**src/rtl/mem_line_arbiter.sv**
```systemverilog
`default_nettype none
// ============================================================================
// Module      : mem_line_arbiter
// Description : Shares one backing-memory port between I-cache refill, D-cache
//               writeback and D-cache refill, sequencing one word per beat.
//               Optional ARB_ROUND_ROBIN_EN macro enables I/D round-robin.
// Revision    : 1.0 - initial release
// ============================================================================
module mem_line_arbiter #(
    parameter int IC_WORDS = 8,
    parameter int DC_WORDS = 4
) (
    input  logic                        clk,
    input  logic                        rst_n,
    input  logic                        ic_req,
    input  logic [31:0]                 ic_addr,
    output logic                        ic_valid,
    output logic [$clog2(IC_WORDS)-1:0] ic_beat,
    output logic                        ic_done,
    input  logic                        dc_wb_req,
    input  logic [31:0]                 dc_wb_addr,
    input  logic [31:0]                 dc_wb_data,
    input  logic                        dc_fill_req,
    input  logic [31:0]                 dc_fill_addr,
    output logic                        dc_valid,
    output logic [$clog2(DC_WORDS)-1:0] dc_beat,
    output logic                        dc_done,
    output logic [31:0]                 rd_data,
    output logic                        mem_req,
    output logic                        mem_we,
    output logic [31:0]                 mem_addr,
    output logic [31:0]                 mem_wdata,
    input  logic                        mem_ack,
    input  logic [31:0]                 mem_rdata
);

    localparam int c_IC_BW = $clog2(IC_WORDS);
    localparam int c_DC_BW = $clog2(DC_WORDS);
    localparam int c_BW    = (c_IC_BW > c_DC_BW) ? c_IC_BW : c_DC_BW;

    localparam logic [31:0]     c_IC_MASK = ~(32'(IC_WORDS * 4) - 32'd1);
    localparam logic [31:0]     c_DC_MASK = ~(32'(DC_WORDS * 4) - 32'd1);
    localparam logic [c_BW-1:0] c_IC_LAST = c_BW'(IC_WORDS - 1);
    localparam logic [c_BW-1:0] c_DC_LAST = c_BW'(DC_WORDS - 1);
    localparam logic [c_BW-1:0] c_ONE     = c_BW'(1);

    localparam logic [1:0] c_IDLE   = 2'd0;
    localparam logic [1:0] c_D_WB   = 2'd1;
    localparam logic [1:0] c_D_FILL = 2'd2;
    localparam logic [1:0] c_I_FILL = 2'd3;

    logic [1:0]      r_state;
    logic [c_BW-1:0] r_beat;
    logic [31:0]     r_base;

    logic        w_active;
    logic        w_last;
    logic        w_line_end;
    logic        w_chain;
    logic        w_d_pending;
    logic        w_pick_d;
    logic [1:0]  w_grant_state;
    logic [31:0] w_grant_base;

    assign w_active    = (r_state != c_IDLE);
    assign w_last      = (r_state == c_I_FILL) ? (r_beat == c_IC_LAST) : (r_beat == c_DC_LAST);
    assign w_line_end  = w_active && mem_ack && w_last;
    // A fill waiting behind a writeback follows it without returning to IDLE.
    assign w_chain     = (r_state == c_D_WB) && dc_fill_req;
    assign w_d_pending = dc_wb_req || dc_fill_req;

`ifdef ARB_ROUND_ROBIN_EN
    localparam logic c_OWNER_I = 1'b0;
    localparam logic c_OWNER_D = 1'b1;

    logic r_last_owner;

    // D side yields only when the I-cache is waiting and D owned the port last.
    assign w_pick_d = w_d_pending && !(ic_req && (r_last_owner == c_OWNER_D));

    always_ff @(posedge clk or negedge rst_n) begin
        if (!rst_n) begin
            r_last_owner <= c_OWNER_I;
        end else if (w_line_end && !w_chain) begin
            r_last_owner <= (r_state == c_I_FILL) ? c_OWNER_I : c_OWNER_D;
        end
    end
`else
    assign w_pick_d = w_d_pending;
`endif

    always_comb begin
        w_grant_state = c_IDLE;
        w_grant_base  = r_base;
        if (w_pick_d && dc_wb_req) begin
            w_grant_state = c_D_WB;
            w_grant_base  = dc_wb_addr & c_DC_MASK;
        end else if (w_pick_d && dc_fill_req) begin
            w_grant_state = c_D_FILL;
            w_grant_base  = dc_fill_addr & c_DC_MASK;
        end else if (ic_req) begin
            w_grant_state = c_I_FILL;
            w_grant_base  = ic_addr & c_IC_MASK;
        end
    end

    always_ff @(posedge clk or negedge rst_n) begin
        if (!rst_n) begin
            r_state <= c_IDLE;
            r_beat  <= '0;
            r_base  <= '0;
        end else if (r_state == c_IDLE) begin
            r_state <= w_grant_state;
            r_base  <= w_grant_base;
            r_beat  <= '0;
        end else if (mem_ack) begin
            if (w_last) begin
                r_beat <= '0;
                if (w_chain) begin
                    r_state <= c_D_FILL;
                    r_base  <= dc_fill_addr & c_DC_MASK;
                end else begin
                    r_state <= c_IDLE;
                end
            end else begin
                r_beat <= r_beat + c_ONE;
            end
        end
    end

    assign mem_req   = w_active;
    assign mem_we    = (r_state == c_D_WB);
    assign mem_addr  = w_active ? (r_base + {{(30-c_BW){1'b0}}, r_beat, 2'b00}) : 32'd0;
    assign mem_wdata = mem_we ? dc_wb_data : 32'd0;

    assign ic_valid = (r_state == c_I_FILL) && mem_ack;
    assign dc_valid = (r_state == c_D_FILL) && mem_ack;
    assign ic_beat  = (r_state == c_I_FILL) ? r_beat[c_IC_BW-1:0] : '0;
    assign dc_beat  = ((r_state == c_D_WB) || (r_state == c_D_FILL)) ? r_beat[c_DC_BW-1:0] : '0;
    assign ic_done  = ic_valid && w_last;
    assign dc_done  = (dc_valid || (mem_we && mem_ack && !dc_fill_req)) && w_last;
    assign rd_data  = ((r_state == c_I_FILL) || (r_state == c_D_FILL)) ? mem_rdata : 32'd0;

endmodule
`default_nettype wire

```
**config.mk**
```make
export PLATFORM = ihp-sg13g2
export DESIGN_NAME = mem_line_arbiter
export DESIGN_NICKNAME = d
export VERILOG_FILES = /design/src/rtl/mem_line_arbiter.sv
export SDC_FILE = /design/constraint.sdc
export NUM_CORES = 1
export LEC_CHECK = 0
export ABC_AREA = 1
export ABC_CLOCK_PERIOD_IN_PS = 2000
export BUFFER_PORTS_ARGS = -buffer_cell sg13g2_buf_2
export CORE_ASPECT_RATIO = 1.75
export CORE_UTILIZATION = 25
export DETAILED_ROUTE_END_ITERATION = 6
export GPL_TIMING_DRIVEN = 0
export PLACE_DENSITY = 0.66
export SLEW_MARGIN = 15
export SYNTH_ARGS = -nofsm -noshare
export SYNTH_HDL_FRONTEND = slang
export SYNTH_SLANG_ARGS = --single-unit
```
**constraint.sdc**
```tcl
create_clock -name clk -period 2 [get_ports clk]
set_input_delay 0.2 -clock clk [delete_from_list [all_inputs] [get_ports clk]]
set_output_delay 0.2 -clock clk [all_outputs]
set_load 0.01 [all_outputs]
```
**ihp-sg13g2_excerpts/config.mk**
```make
# Some lines of ihp-sg13g2/config.mk
# The design's config.mk overrides what is set with ?=.
export DONT_USE_CELLS += \
sg13g2_lgcp_1 \
sg13g2_sighold \
sg13g2_slgcp_1 \
sg13g2_dfrbp_2
export IO_PLACER_V ?= Metal2
export IO_PLACER_H ?= Metal3
export CORE_MARGIN ?= 17.5
export PLACE_DENSITY ?= 0.65
export MIN_ROUTING_LAYER    ?= Metal2
export MAX_ROUTING_LAYER    ?= Metal5
```
**ihp-sg13g2_excerpts/tech.lef**
```lef
# Some lines of ihp-sg13g2/lef/sg13g2_tech.lef
LAYER Metal2
  TYPE ROUTING ;
  DIRECTION VERTICAL ;
  PITCH 0.48 ;
  WIDTH 0.20 ;
END Metal2
LAYER Metal3
  TYPE ROUTING ;
  DIRECTION HORIZONTAL ;
  PITCH 0.42 ;
  WIDTH 0.20 ;
END Metal3
LAYER Metal4
  TYPE ROUTING ;
  DIRECTION VERTICAL ;
  PITCH 0.48 ;
  WIDTH 0.20 ;
END Metal4
LAYER Metal5
  TYPE ROUTING ;
  DIRECTION HORIZONTAL ;
  PITCH 0.42 ;
  WIDTH 0.20 ;
END Metal5
# Some lines of ihp-sg13g2/lef/sg13g2_stdcell.lef
SITE CoreSite
  CLASS CORE ;
  SIZE 0.48 BY 3.78 ;
END CoreSite
```
**ihp-sg13g2_excerpts/setRC.tcl**
```tcl
# Some lines of ihp-sg13g2/setRC.tcl
# kohm/um and pF/um, for estimates until the routed wires are extracted.
set_layer_rc -layer Metal2 -resistance 2.53519E-03 -capacitance 1.69121E-04
set_layer_rc -layer Metal3 -resistance 1.54329E-03 -capacitance 1.82832E-04
set_layer_rc -layer Metal4 -resistance 6.31424E-04 -capacitance 1.66454E-04
set_layer_rc -layer Metal5 -resistance 6.84051E-04 -capacitance 8.57431E-05
set_wire_rc -signal -resistance 2.07259E-03 -capacitance 1.73072E-04
set_wire_rc -clock -resistance 2.48603E-03 -capacitance 1.44812E-04
```
**ihp-sg13g2_excerpts/cells.lib**
```liberty
/* An excerpt, not the whole library; the values are those that the flow read. Cells: for some kinds
   of gate, the type with the most total area after synthesis (run 1). Some cells of the worst setup
   path after layout (run 1) are included. Some of that path's arcs have their delay table, in full.
   The other tables are samples, cut to their first index points. Everything else is left out. */
/* ihp-sg13g2/lib/sg13g2_stdcell_typ_1p20V_25C.lib */
library (sg13g2_stdcell_typ_1p20V_25C) {
  delay_model : table_lookup;
  capacitive_load_unit (1,pf);
  leakage_power_unit : "1pW";
  time_unit : "1ns";
  voltage_unit : "1V";
  nom_temperature : 25;
  nom_voltage : 1.2;
  operating_conditions (sg13g2_stdcell_typ_1p20V_25C) {
    process : 1;
    temperature : 25;
    voltage : 1.2;
  }
  lu_table_template (TIMING_DELAY_7x7ds1) {
    variable_1 : input_net_transition;
    variable_2 : total_output_net_capacitance;
  }
  power_lut_template (passive_POWER_7x1ds1) {
    variable_1 : input_transition_time;
  }
  cell (sg13g2_buf_4) {
    area : 14.5152;
    pin (X) {
      direction : "output";
      function : "A";
      timing () {
        related_pin : "A";
        timing_sense : positive_unate;
        timing_type : combinational;
        cell_fall (TIMING_DELAY_7x7ds1) {
          index_1 ("0.0186, 0.0966, 0.174, 0.3294, 0.6408, 1.263, 2.5074");
          index_2 ("0.001, 0.0936, 0.156, 0.2592, 0.432, 0.72, 1.2");
          values ( \
            "0.0624446, 0.126646, 0.162059, 0.219971, 0.3164, 0.47678, 0.744084", \
            "0.0998451, 0.165055, 0.200625, 0.258456, 0.354944, 0.515315, 0.782426", \
            "0.124525, 0.191821, 0.227359, 0.285247, 0.381483, 0.541902, 0.809068", \
            "0.159644, 0.231784, 0.267445, 0.325087, 0.421314, 0.581694, 0.848629", \
            "0.206049, 0.287523, 0.324136, 0.381138, 0.476863, 0.636349, 0.903047", \
            "0.260422, 0.356317, 0.393672, 0.451581, 0.546171, 0.704788, 0.970741", \
            "0.316414, 0.433542, 0.476436, 0.536923, 0.632485, 0.792146, 1.05667" \
          );
        }
      }
    }
    pin (A) {
      direction : "input";
      capacitance : 0.00370215;
      rise_capacitance : 0.0038592;
      fall_capacitance : 0.00354511;
    }
  }
  cell (sg13g2_dfrbpq_1) {
    area : 48.9888;
    cell_leakage_power : 510.516;
    pin (Q) {
      direction : "output";
      function : "IQ";
    }
    pin (CLK) {
      direction : "input";
      capacitance : 0.00276968;
      rise_capacitance : 0.00296935;
      fall_capacitance : 0.00253673;
      internal_power () {
        rise_power (passive_POWER_7x1ds1) {
          index_1 ("0.0186, 0.0966");
          values ( \
            "0.0110468, 0.0106605" \
          );
        }
      }
    }
    pin (D) {
      direction : "input";
      capacitance : 0.00141962;
      rise_capacitance : 0.00140953;
      fall_capacitance : 0.00142972;
    }
    pin (RESET_B) {
      direction : "input";
      capacitance : 0.00508666;
      rise_capacitance : 0.00509659;
      fall_capacitance : 0.00507838;
    }
    ff (IQ,IQN) {
      clear : "RESET_B'";
      clocked_on : "CLK";
      next_state : "D";
    }
  }
  cell (sg13g2_inv_1) {
    area : 5.4432;
    cell_leakage_power : 63.0032;
    pin (Y) {
      direction : "output";
      function : "!(A)";
    }
    pin (A) {
      direction : "input";
      capacitance : 0.00286745;
      rise_capacitance : 0.0029192;
      fall_capacitance : 0.00281571;
    }
  }
  cell (sg13g2_nand2_1) {
    area : 7.2576;
    cell_leakage_power : 81.2456;
    pin (Y) {
      direction : "output";
      function : "!(A*B)";
    }
    pin (A) {
      direction : "input";
      capacitance : 0.00288593;
      rise_capacitance : 0.00292764;
      fall_capacitance : 0.00284422;
    }
    pin (B) {
      direction : "input";
      capacitance : 0.00297812;
      rise_capacitance : 0.00309603;
      fall_capacitance : 0.0028602;
    }
  }
  cell (sg13g2_nand3_1) {
    area : 9.072;
    pin (Y) {
      direction : "output";
      function : "!(A*B*C)";
      timing () {
        related_pin : "A";
        timing_sense : negative_unate;
        timing_type : combinational;
        cell_fall (TIMING_DELAY_7x7ds1) {
          index_1 ("0.0186, 0.0966, 0.174, 0.3294, 0.6408, 1.263, 2.5074");
          index_2 ("0.001, 0.0234, 0.039, 0.0648, 0.108, 0.18, 0.3");
          values ( \
            "0.0439296, 0.180243, 0.273306, 0.426913, 0.684112, 1.11264, 1.82685", \
            "0.0694206, 0.217081, 0.310674, 0.464647, 0.722055, 1.15111, 1.86538", \
            "0.0856332, 0.252329, 0.347774, 0.502035, 0.759518, 1.18809, 1.90242", \
            "0.108146, 0.311207, 0.416124, 0.575859, 0.834069, 1.2623, 1.97746", \
            "0.140848, 0.401689, 0.527262, 0.708536, 0.98259, 1.41476, 2.12781", \
            "0.187646, 0.531913, 0.692326, 0.915855, 1.23504, 1.70455, 2.43509", \
            "0.254861, 0.712685, 0.926169, 1.21319, 1.61689, 2.17871, 2.99382" \
          );
        }
      }
    }
    pin (A) {
      direction : "input";
      capacitance : 0.00287977;
      rise_capacitance : 0.00291574;
      fall_capacitance : 0.0028438;
    }
    pin (B) {
      direction : "input";
      capacitance : 0.00300949;
      rise_capacitance : 0.00311491;
      fall_capacitance : 0.00290407;
    }
    pin (C) {
      direction : "input";
      capacitance : 0.00297917;
      rise_capacitance : 0.00310025;
      fall_capacitance : 0.00285809;
    }
  }
}
```
# Word level (Yosys, flattened, before mapping)
# Cells that the tools add are included.
# word_totals
regBits,37
in_bits,166
wordCells,55
# classes
add_sub_neg,2
eq_ne,6
muxes,23
n_reduce_logical,21
# ops
op,count
2-to-1 mux 32 bit,10
adder 32 x 5 -> 32 bit,1
2-to-1 mux 2 bit,8
2-to-1 mux 3 bit,4
logical AND 1 bit,9
nonzero test 2 bit,4
"== test 2 bit, second input constant",2
logical OR 1 bit,4
"inequality test 4 bit, second input constant",1
AND reduction 4 bit,1
"adder 3 x 1 -> 3 bit, second input constant",1
"== test 3 x 2 -> 1 bit, second input constant",1
"== test 3 bit, second input constant",1
"== test 2 x 1 -> 1 bit, second input constant",1
zero test 2 bit,1
AND reduction 2 bit,1
zero test 1 bit,1
2-to-1 mux 1 bit,1

# Depth between registers and ports, before layout
# Gate-level depths: netlist (run 1).
# logic_depth
depth_word,6
mapped_depth,12
mapped_depth_nobuf,12

# Least setup slack after synthesis (run 1)
# OpenSTA, ideal clock, no wires.
# synth_path
path_kind,register to output
from,register r_beat[2]
to,output port mem_addr[27]
t_arrival_ns,1.742
path_slack_ns,0.058
path_stages_with_launch,13
n_path_buf,0
cell_sequence,dfrbpq_1 -> nand3_1 -> nor3_2 -> nand4_1 -> nor3_2 -> nand4_1 -> nor3_2 -> nand4_1 -> inv_1 -> nand2_1 -> nor2_2 -> nor2_1 -> nor3_1
# synth_via
elab_chain_cells,2
# synth_lines
item,line,rtl
start: declaration,53,logic [c_BW-1:0] r_beat;
start signal: assignment,126,r_beat <= r_beat + c_ONE;
adder 32 x 5 -> 32 bit,133,"assign mem_addr = w_active ? (r_base + {{(30-c_BW){1'b0}}, r_beat, 2'b00}) : 32'd0;"
2-to-1 mux 32 bit,133,
end: declaration,31,"output logic [31:0] mem_addr,"
# No other way between the ends.

# Final worst setup path (run 1)
# layout_path
from,register r_base[4]
to,output port mem_addr[30]
# layout_via
elab_chain_cells,2
# layout_lines
item,line,rtl
start: declaration,54,logic [31:0] r_base;
start signal: assignment,114,r_base <= w_grant_base;
start signal: assignment,121,r_base <= dc_fill_addr & c_DC_MASK;
adder 32 x 5 -> 32 bit,133,
2-to-1 mux 32 bit,133,
# No other way between the ends.

# Cells and area after synthesis (run 1), for the excerpt's cell types
# synth_cells_by_type
cell,count,total_area_um2
dfrbpq_1,33,1616.6
nand2_1,79,573.4
inv_1,69,375.6
nand3_1,5,45.4
types not in the excerpt (19),249,2319.6
total,435,4930.6

# Cell delays on the worst setup path of the routed design (run 1)
# Extracted parasitics: loads include the wires, and delays are computed at the effective capacitance, not at the whole load.
# layout_launch
path_kind,register to output
launch_clock_arrival_ns,0.1703
# layout_arcs
cell,arc,edge_in_out,wire_delay_in_ns,in_slew_ns,load_cap_pF,cell_delay_ns,t_out_ns
dfrbpq_2,CLK -> Q,rise -> rise,0.0000,0.0278,0.0150,0.1937,0.3640
nand3_1,B -> Y,rise -> fall,0.0002,0.0435,0.0075,0.1016,0.4658
buf_1,A -> X,fall -> fall,0.0000,0.0861,0.0098,0.1031,0.5689
nor3_2,C -> Y,fall -> rise,0.0002,0.0405,0.0080,0.0846,0.6538
nand4_1,A -> Y,rise -> fall,0.0001,0.0866,0.0094,0.1490,0.8028
nor3_2,C -> Y,fall -> rise,0.0001,0.1395,0.0109,0.1253,0.9282
nand4_1,A -> Y,rise -> fall,0.0002,0.1160,0.0050,0.1216,1.0500
buf_2,A -> X,fall -> fall,0.0000,0.1024,0.0185,0.1230,1.1730
nor3_2,C -> Y,fall -> rise,0.0004,0.0421,0.0094,0.0918,1.2652
nand4_1,A -> Y,rise -> fall,0.0001,0.1087,0.0064,0.1316,1.3970
buf_4,A -> X,fall -> fall,0.0001,0.1142,0.0246,0.1220,1.5190
nor3_2,C -> Y,fall -> rise,0.0004,0.0354,0.0140,0.1103,1.6297
nand3_1,A -> Y,rise -> fall,0.0001,0.1367,0.0080,0.1268,1.7566
buf_1,A -> X,fall -> fall,0.0001,0.1027,0.0050,0.0973,1.8540
nor2b_1,B_N -> Y,fall -> fall,0.0000,0.0278,0.0075,0.0786,1.9326
buf_2,A -> X,fall -> fall,0.0001,0.0400,0.0169,0.0924,2.0251
# layout_capture
t_arrival_ns,2.0254
required_ns,1.8000
path_slack_ns,-0.2254

==> out/qor.yml, run 1 <==
pre_cts_ws_ns: -0.519
synthTopCellsByCount: "nand2_1 (79), inv_1 (69), nor2_1 (51)"
busiest_layer: "Metal2"
finalWorstSetupSlack_ns: -0.225
max-cap-violations: 0
maxSlewViolCount: 0
vias: 4072
worst_hold_slack_ns: 0.229
synth_most_common_cell: "nand2_1"
io-pin-count: 273
cts_tree: "built"
hold_class: "primary input to flop"
cp_slowest_stage_delay_ns: 0.19
gp_congestion: 0.592
ir_worst_vdd_mv: 4.40
arrival_ns: 2.03
slew_headroom_pct: 89.8
worstHoldStart: "mem_ack"
drv_fanout: 0
path_cells: "nand3_1 -> buf_1 -> nor3_2 -> nand4_1 -> nor3_2 -> nand4_1 -> buf_2 -> nor3_2 -> nand4_1 -> buf_4 -> nor3_2 -> nand3_1 -> buf_1 -> nor2b_1 -> buf_2"
crit_type: "flop to output pin"
netlist_area_sq_um: 4930
cp_common_cell: "nor3_2"
r2r-end: "r_base[12]"
antenna_found_initial: 0
status: "finished with violations"
grt_use_metal3_pct: 14.5
cpMaxStageDelayCell: "dfrbpq_2"
yosysUniqueCellTypes: 23
yosysTopAreaCellShare_pct: 32.8
leakage_nw: 716
r2r_start: "r_state[1]"
path_clk_slew_ns: 0.03
grt_max_degree: 9
io_buffer_count: 257
clock_path_buffers: 2
r2r_slack_ns: 0.16
grtUsagemetal4_pct: 0.147
grt_pass1_wl_mm: 30.4
crit_start: "r_base[4]"
crit_family: "simple AND/OR/NAND/NOR gates"
htree_levels: 3
wire_per_inst_um: 27.6
worst_pin_slew_ns: 0.255
drive_above_1_share_pct: 41.0
skew_ns: 0.00282
setup_viol: 10
first_iter_violations: 198
synth_seq_area_share_pct: 32.8
grt_use_metal2_pct: 22.3
grt_pass1_vias: 4000
wl_metal3_mm: 10.2
clockRootBuffer: "buf_8"
ys_seq_elements: 33
die_h_um: 221
cp_num_cells: 15
synth_top_area_cell: "dfrbpq_1"
taps: 0
cts_made_buffers: 9
synth_area_per_cell_sq_um: 11.3
grt_usage_pct: 9.04
timing.fmax_mhz: 449
coreArea_sq_um: 19200
min_period_ns: 2.23
p_per_area_nw_per_um2: 516
r2r_cells: 11
antenna_cells: 0
hold_buffers: 0
die_area_sq_um: 31200
ys_top_cells_by_area: "dfrbpq_1 (33%), nand2_1 (12%), inv_1 (7.6%)"
worst-path-buf-inv: 5
post-dp-hpwl_mm: 18.0
synth_flop_cell: "dfrbpq_1"
drtPass1Iterations: 5
crit_fanout: 4
area_growth_pct: 67.0
startpoint_type: "flop"
floorplan.initialDensity_pct: 25.7
ys.warnings.count: 1
viasPerCell: 5.22
drt-total-wl_mm: 21.5
worstPathRequired_ns: 1.80
violations: "negative setup slack"
cts.sinks: 33
route.detailed.drc: 0
crit_path_end_kind: "output pin"
die_w_um: 141
hold_violations: 0
syn_inst: 435
routedLengthmetal2_mm: 10.5
rsz0062_at_grt: "true"
rows: 48
overflow: 0
ant_nets: 0
clock_latency_ns: 0.17
fin_nets: 941
dr_wl_metal4_um: 796
fin_crit_sh_pct: 111
endpoint: "mem_addr[30]"
whs_path_depth: 2
## power by group
group	internal, mW	switching [mW]	total [mW]
clock network	0.340	0.205	0.546
logic	0.934	1.29	2.23
registers	1.33	0.150	1.48
total	2.60	1.65	4.25
## logic make-up (layout without fill, tap and decap cells)
family	Yosys count	count (layout)	synth area share [%]
AO/OA/AOI/OAI	89	89	19.3
XOR/XNOR	1	1	0.294
buffers and inverters	94	438	11.3
flip-flops	33	33	32.8
other	1	2	0.147
AND/OR/NAND/NOR	217	217	36.2
## worst register-to-register path, delay by kind of cell (launching register included)
kind | cells | stage delay (ns)
AO/OA/AOI/OAI | 3 | 0.33
buffers and inverters | 5 | 0.88
AND/OR/NAND/NOR | 3 | 0.33
flip-flops | 1 | 0.16
## metal layers
layer | up-vias | part of all wire, %
Metal1 | 2112 | -
Metal2 | 1837 | 49
Metal3 | 119 | 47
Metal4 | 4 | 3.7
Metal5 | - | 0.042
## flip-flops by register name, summed over array words and instances (netlist names)
name     count
r_state      2
r_base      28
r_beat       3
## cells in the final DEF, fill, tap and decap left out, types with 14 or more instances in the layout
cell type,instances
buf_1,79
nor3_2,14
a21oi_1,15
o21ai_1,22
dfrbpq_1,30
nor2_1,42
nor2b_1,34
nor3_1,19
inv_1,72
a21o_1,24
a22oi_1,26
nand2_1,75
buf_2,271
## worst min path at each step
stage | slack [ns] | to
6_report | 0.23 | r_beat[0]
5_1_grt | 0.23 | r_beat[0]
4_1_cts | 0.23 | r_beat[0]
3_5_place_dp | 0.30 | r_beat[1]
3_3_place_gp | 0.30 | r_beat[1]
2_1_floorplan | 0.28 | r_beat[1]
## per-stage QoR
stage / total power [mW] / TNS [ns] / area, sq um / utilization [%] / cells
2_1_floorplan: 2.50 / 0 / 4940 / - / 436
3_3_place_gp: 3.50 / -3.66 / 7270 / 37.9 / 693
3_5_place_dp: 3.60 / -4.95 / 7490 / 39.1 / 723
4_1_cts: 4.21 / -2.24 / 8170 / 42.7 / 786
5_1_grt: 4.53 / -3.93 / 8240 / 43.0 / 780
6_report: 4.25 / -1.50 / 8240 / 43.0 / 780
## cell type report
class | count | area [sq um]
sequential | 33 | 1620
clock inverter | 7 | 38.1
fill | 1299 | 10900
timing repair buffer | 328 | 2900
clock buffer | 9 | 212
tie | 2 | 14.5
inverter | 69 | 383
buffer | 25 | 181
multi-input combinational | 307 | 2880
## timing repair
action,CTS,global route
pin swaps,11,16
gates resized for setup,21,26
setup endpoints to repair,34,44
setup buffers,47,11
Power figures use the tool's default switching activity.
==> run 2, diff against run 1 <==
RECOVER_POWER = 25   (was default)
==> out/qor.yml, run 2 (synthesized netlist as in run 1, its figures left out) <==
status: "finished with violations"
violations: "negative setup slack"
worst_hold_slack_ns: 0.227  # -0.00214 ns
r2r_cells: 11  # unchanged
viasPerCell: 5.20  # -0.39%
die_h_um: 221  # unchanged
max-cap-violations: 0  # unchanged
io-pin-count: 273  # unchanged
startpoint_type: "flop"
r2r_slack_ns: 0.10  # -0.06 ns
ant_nets: 0  # unchanged
drt-total-wl_mm: 21.5  # about the same
grt_usage_pct: 9.04  # unchanged
drive_above_1_share_pct: 40.4  # -0.64 points
die_w_um: 141  # unchanged
p_per_area_nw_per_um2: 516  # about the same
crit_fanout: 4  # unchanged
gp_congestion: 0.592  # unchanged
grt_pass1_wl_mm: 30.4  # unchanged
slew_headroom_pct: 90.3  # +0.48 points
worst_pin_slew_ns: 0.243  # -0.0122 ns
floorplan.initialDensity_pct: 25.7  # unchanged
whs_path_depth: 2  # unchanged
first_iter_violations: 196  # -1.0%
p_seq_share_pct: 34.8  # about the same
swShare_pct: 38.8  # about the same
skew_ns: 0.00319  # +0.000372 ns
rows: 48  # unchanged
hold_buffers: 0  # unchanged
drv_fanout: 0  # unchanged
grt_pass1_vias: 4000  # unchanged
wire_per_inst_um: 27.6  # about the same
pre_cts_ws_ns: -0.519  # unchanged
cts_made_buffers: 9  # unchanged
vias: 4056  # -0.39%
route.detailed.drc: 0  # unchanged
p_int_mw: 2.60  # -0.17%
min_period_ns: 2.22  # -0.00561 ns
hold_class: "primary input to flop"
clock_latency_ns: 0.17  # about the same
p_sw_mw: 1.65  # -0.16%
taps: 0  # unchanged
largest_register_ffs: 28  # unchanged
antenna_found_initial: 0  # unchanged
clockRootBuffer: "buf_8"
path_clk_slew_ns: 0.03  # about the same
combPwrFrac_pct: 52.3  # about the same
drtPass1Iterations: 4  # -1
hold_violations: 0  # unchanged
crit_path_end_kind: "output pin"
arrival_ns: 2.02  # about the same
crit_type: "flop to output pin"
setup_viol: 10  # unchanged
worstPathRequired_ns: 1.80  # about the same
post-dp-hpwl_mm: 18.0  # unchanged
timing.fmax_mhz: 451  # +0.25%
grt_max_degree: 9  # unchanged
area_growth_pct: 66.7
maxSlewViolCount: 0  # unchanged
cts_tree: "built"
largest-register: "r_base"
ir_worst_vdd_mv: 4.40  # about the same
finalWorstSetupSlack_ns: -0.220  # +0.00561 ns
coreArea_sq_um: 19200  # unchanged
rsz0062_at_grt: "true"
die_area_sq_um: 31200  # unchanged
clock_path_buffers: 2  # unchanged
fin_crit_sh_pct: 111  # -0.28 points
io_buffer_count: 257  # unchanged
antenna_cells: 0  # unchanged
leakage_nw: 718  # +0.22%
final_common_cell: "buf_2"
pwr-share-clk_pct: 12.9  # about the same
biggestRegsByFlops: "r_base (28), r_beat (3), r_state (2)"
htree_levels: 3  # unchanged
nFillCells: 1296  # -0.23%
overflow: 0  # unchanged
total_power_mw: 4.24  # -0.17%
layout_common_cells: "buf_2 (268), buf_1 (82), nand2_1 (76)"
cts.sinks: 33  # unchanged
fin_nets: 941  # unchanged
run 2: cell count changes in the layout (fill, tap and decap cells not counted):
cell,previous run,this run
nor2_2,10,9
nand2_1,75,76
nor2_1,42,43
buf_1,79,82
buf_2,271,268
nand2_2,4,3
run 2: per-stage QoR:
stage | cell area (sq um) | setup TNS [ns] | util, % | cells
after CTS | 8170 | -2.24 | 42.7 | 786
final | 8220 | -1.43 | 42.9 | 780
after floorplan | 4940 | 0 | - | 436
after global placement | 7270 | -3.66 | 37.9 | 693
after global routing | 8220 | -4.24 | 42.9 | 780
after detailed placement | 7490 | -4.95 | 39.1 | 723
run 2: final timing paths:
path / start / endpoint
min: mem_ack / r_beat[0]
max in group asynchronous: rst_n / r_base[10]
min reg2reg: r_beat[1] / r_beat[1]
min in group asynchronous: rst_n / r_state[1]
max reg2reg: r_state[1] / r_base[12]
max: r_base[4] / mem_addr[30]
run 2: power by group through the flow:
stage                     Combinational (mW)  Sequential, mW  Clock (mW)
after floorplan                         1.07            1.43           0
after global placement                  2.03            1.47           0
after detailed placement                2.13            1.48           0
after CTS                               2.19            1.47       0.548
after global routing                    2.45            1.50       0.574
final                                   2.22            1.48       0.548
run 2: critical path, cell delays in order, from the launching register on:
cell,delay [ns]
dfrbpq_2,0.19
nand3_1,0.10
buf_1,0.10
nor3_2,0.08
nand4_1,0.15
nor3_2,0.13
nand4_1,0.12
buf_2,0.12
nor3_2,0.09
nand4_1,0.13
buf_4,0.12
nor3_2,0.11
nand3_1,0.13
buf_1,0.10
nor2b_1,0.08
buf_2,0.09
run 2: timing repair:
item	CTS	global route
gates resized for setup	21	26
pin swaps	11	16
setup endpoints to repair	34	44
setup buffers	47	11
hold endpoints to repair	0	0
run 2: per-layer routing:
metal	GRT usage [%]	up-vias	wire length (um)
Metal5	0	-	0
Metal4	0.147	0	1010
Metal3	14.5	119	10300
Metal2	22.3	1829	10300
Metal1	-	2108	-
run 2: cell type report:
type	count	area (sq um)	share of cell area [%]
timing repair buffer	328	2900	35.2
multi-input combinational	307	2870	35.0
sequential	33	1620	19.7
inverter	69	383	4.66
clock buffer	9	212	2.58
buffer	25	181	2.21
clock inverter	7	38.1	0.463
tie	2	14.5	0.177
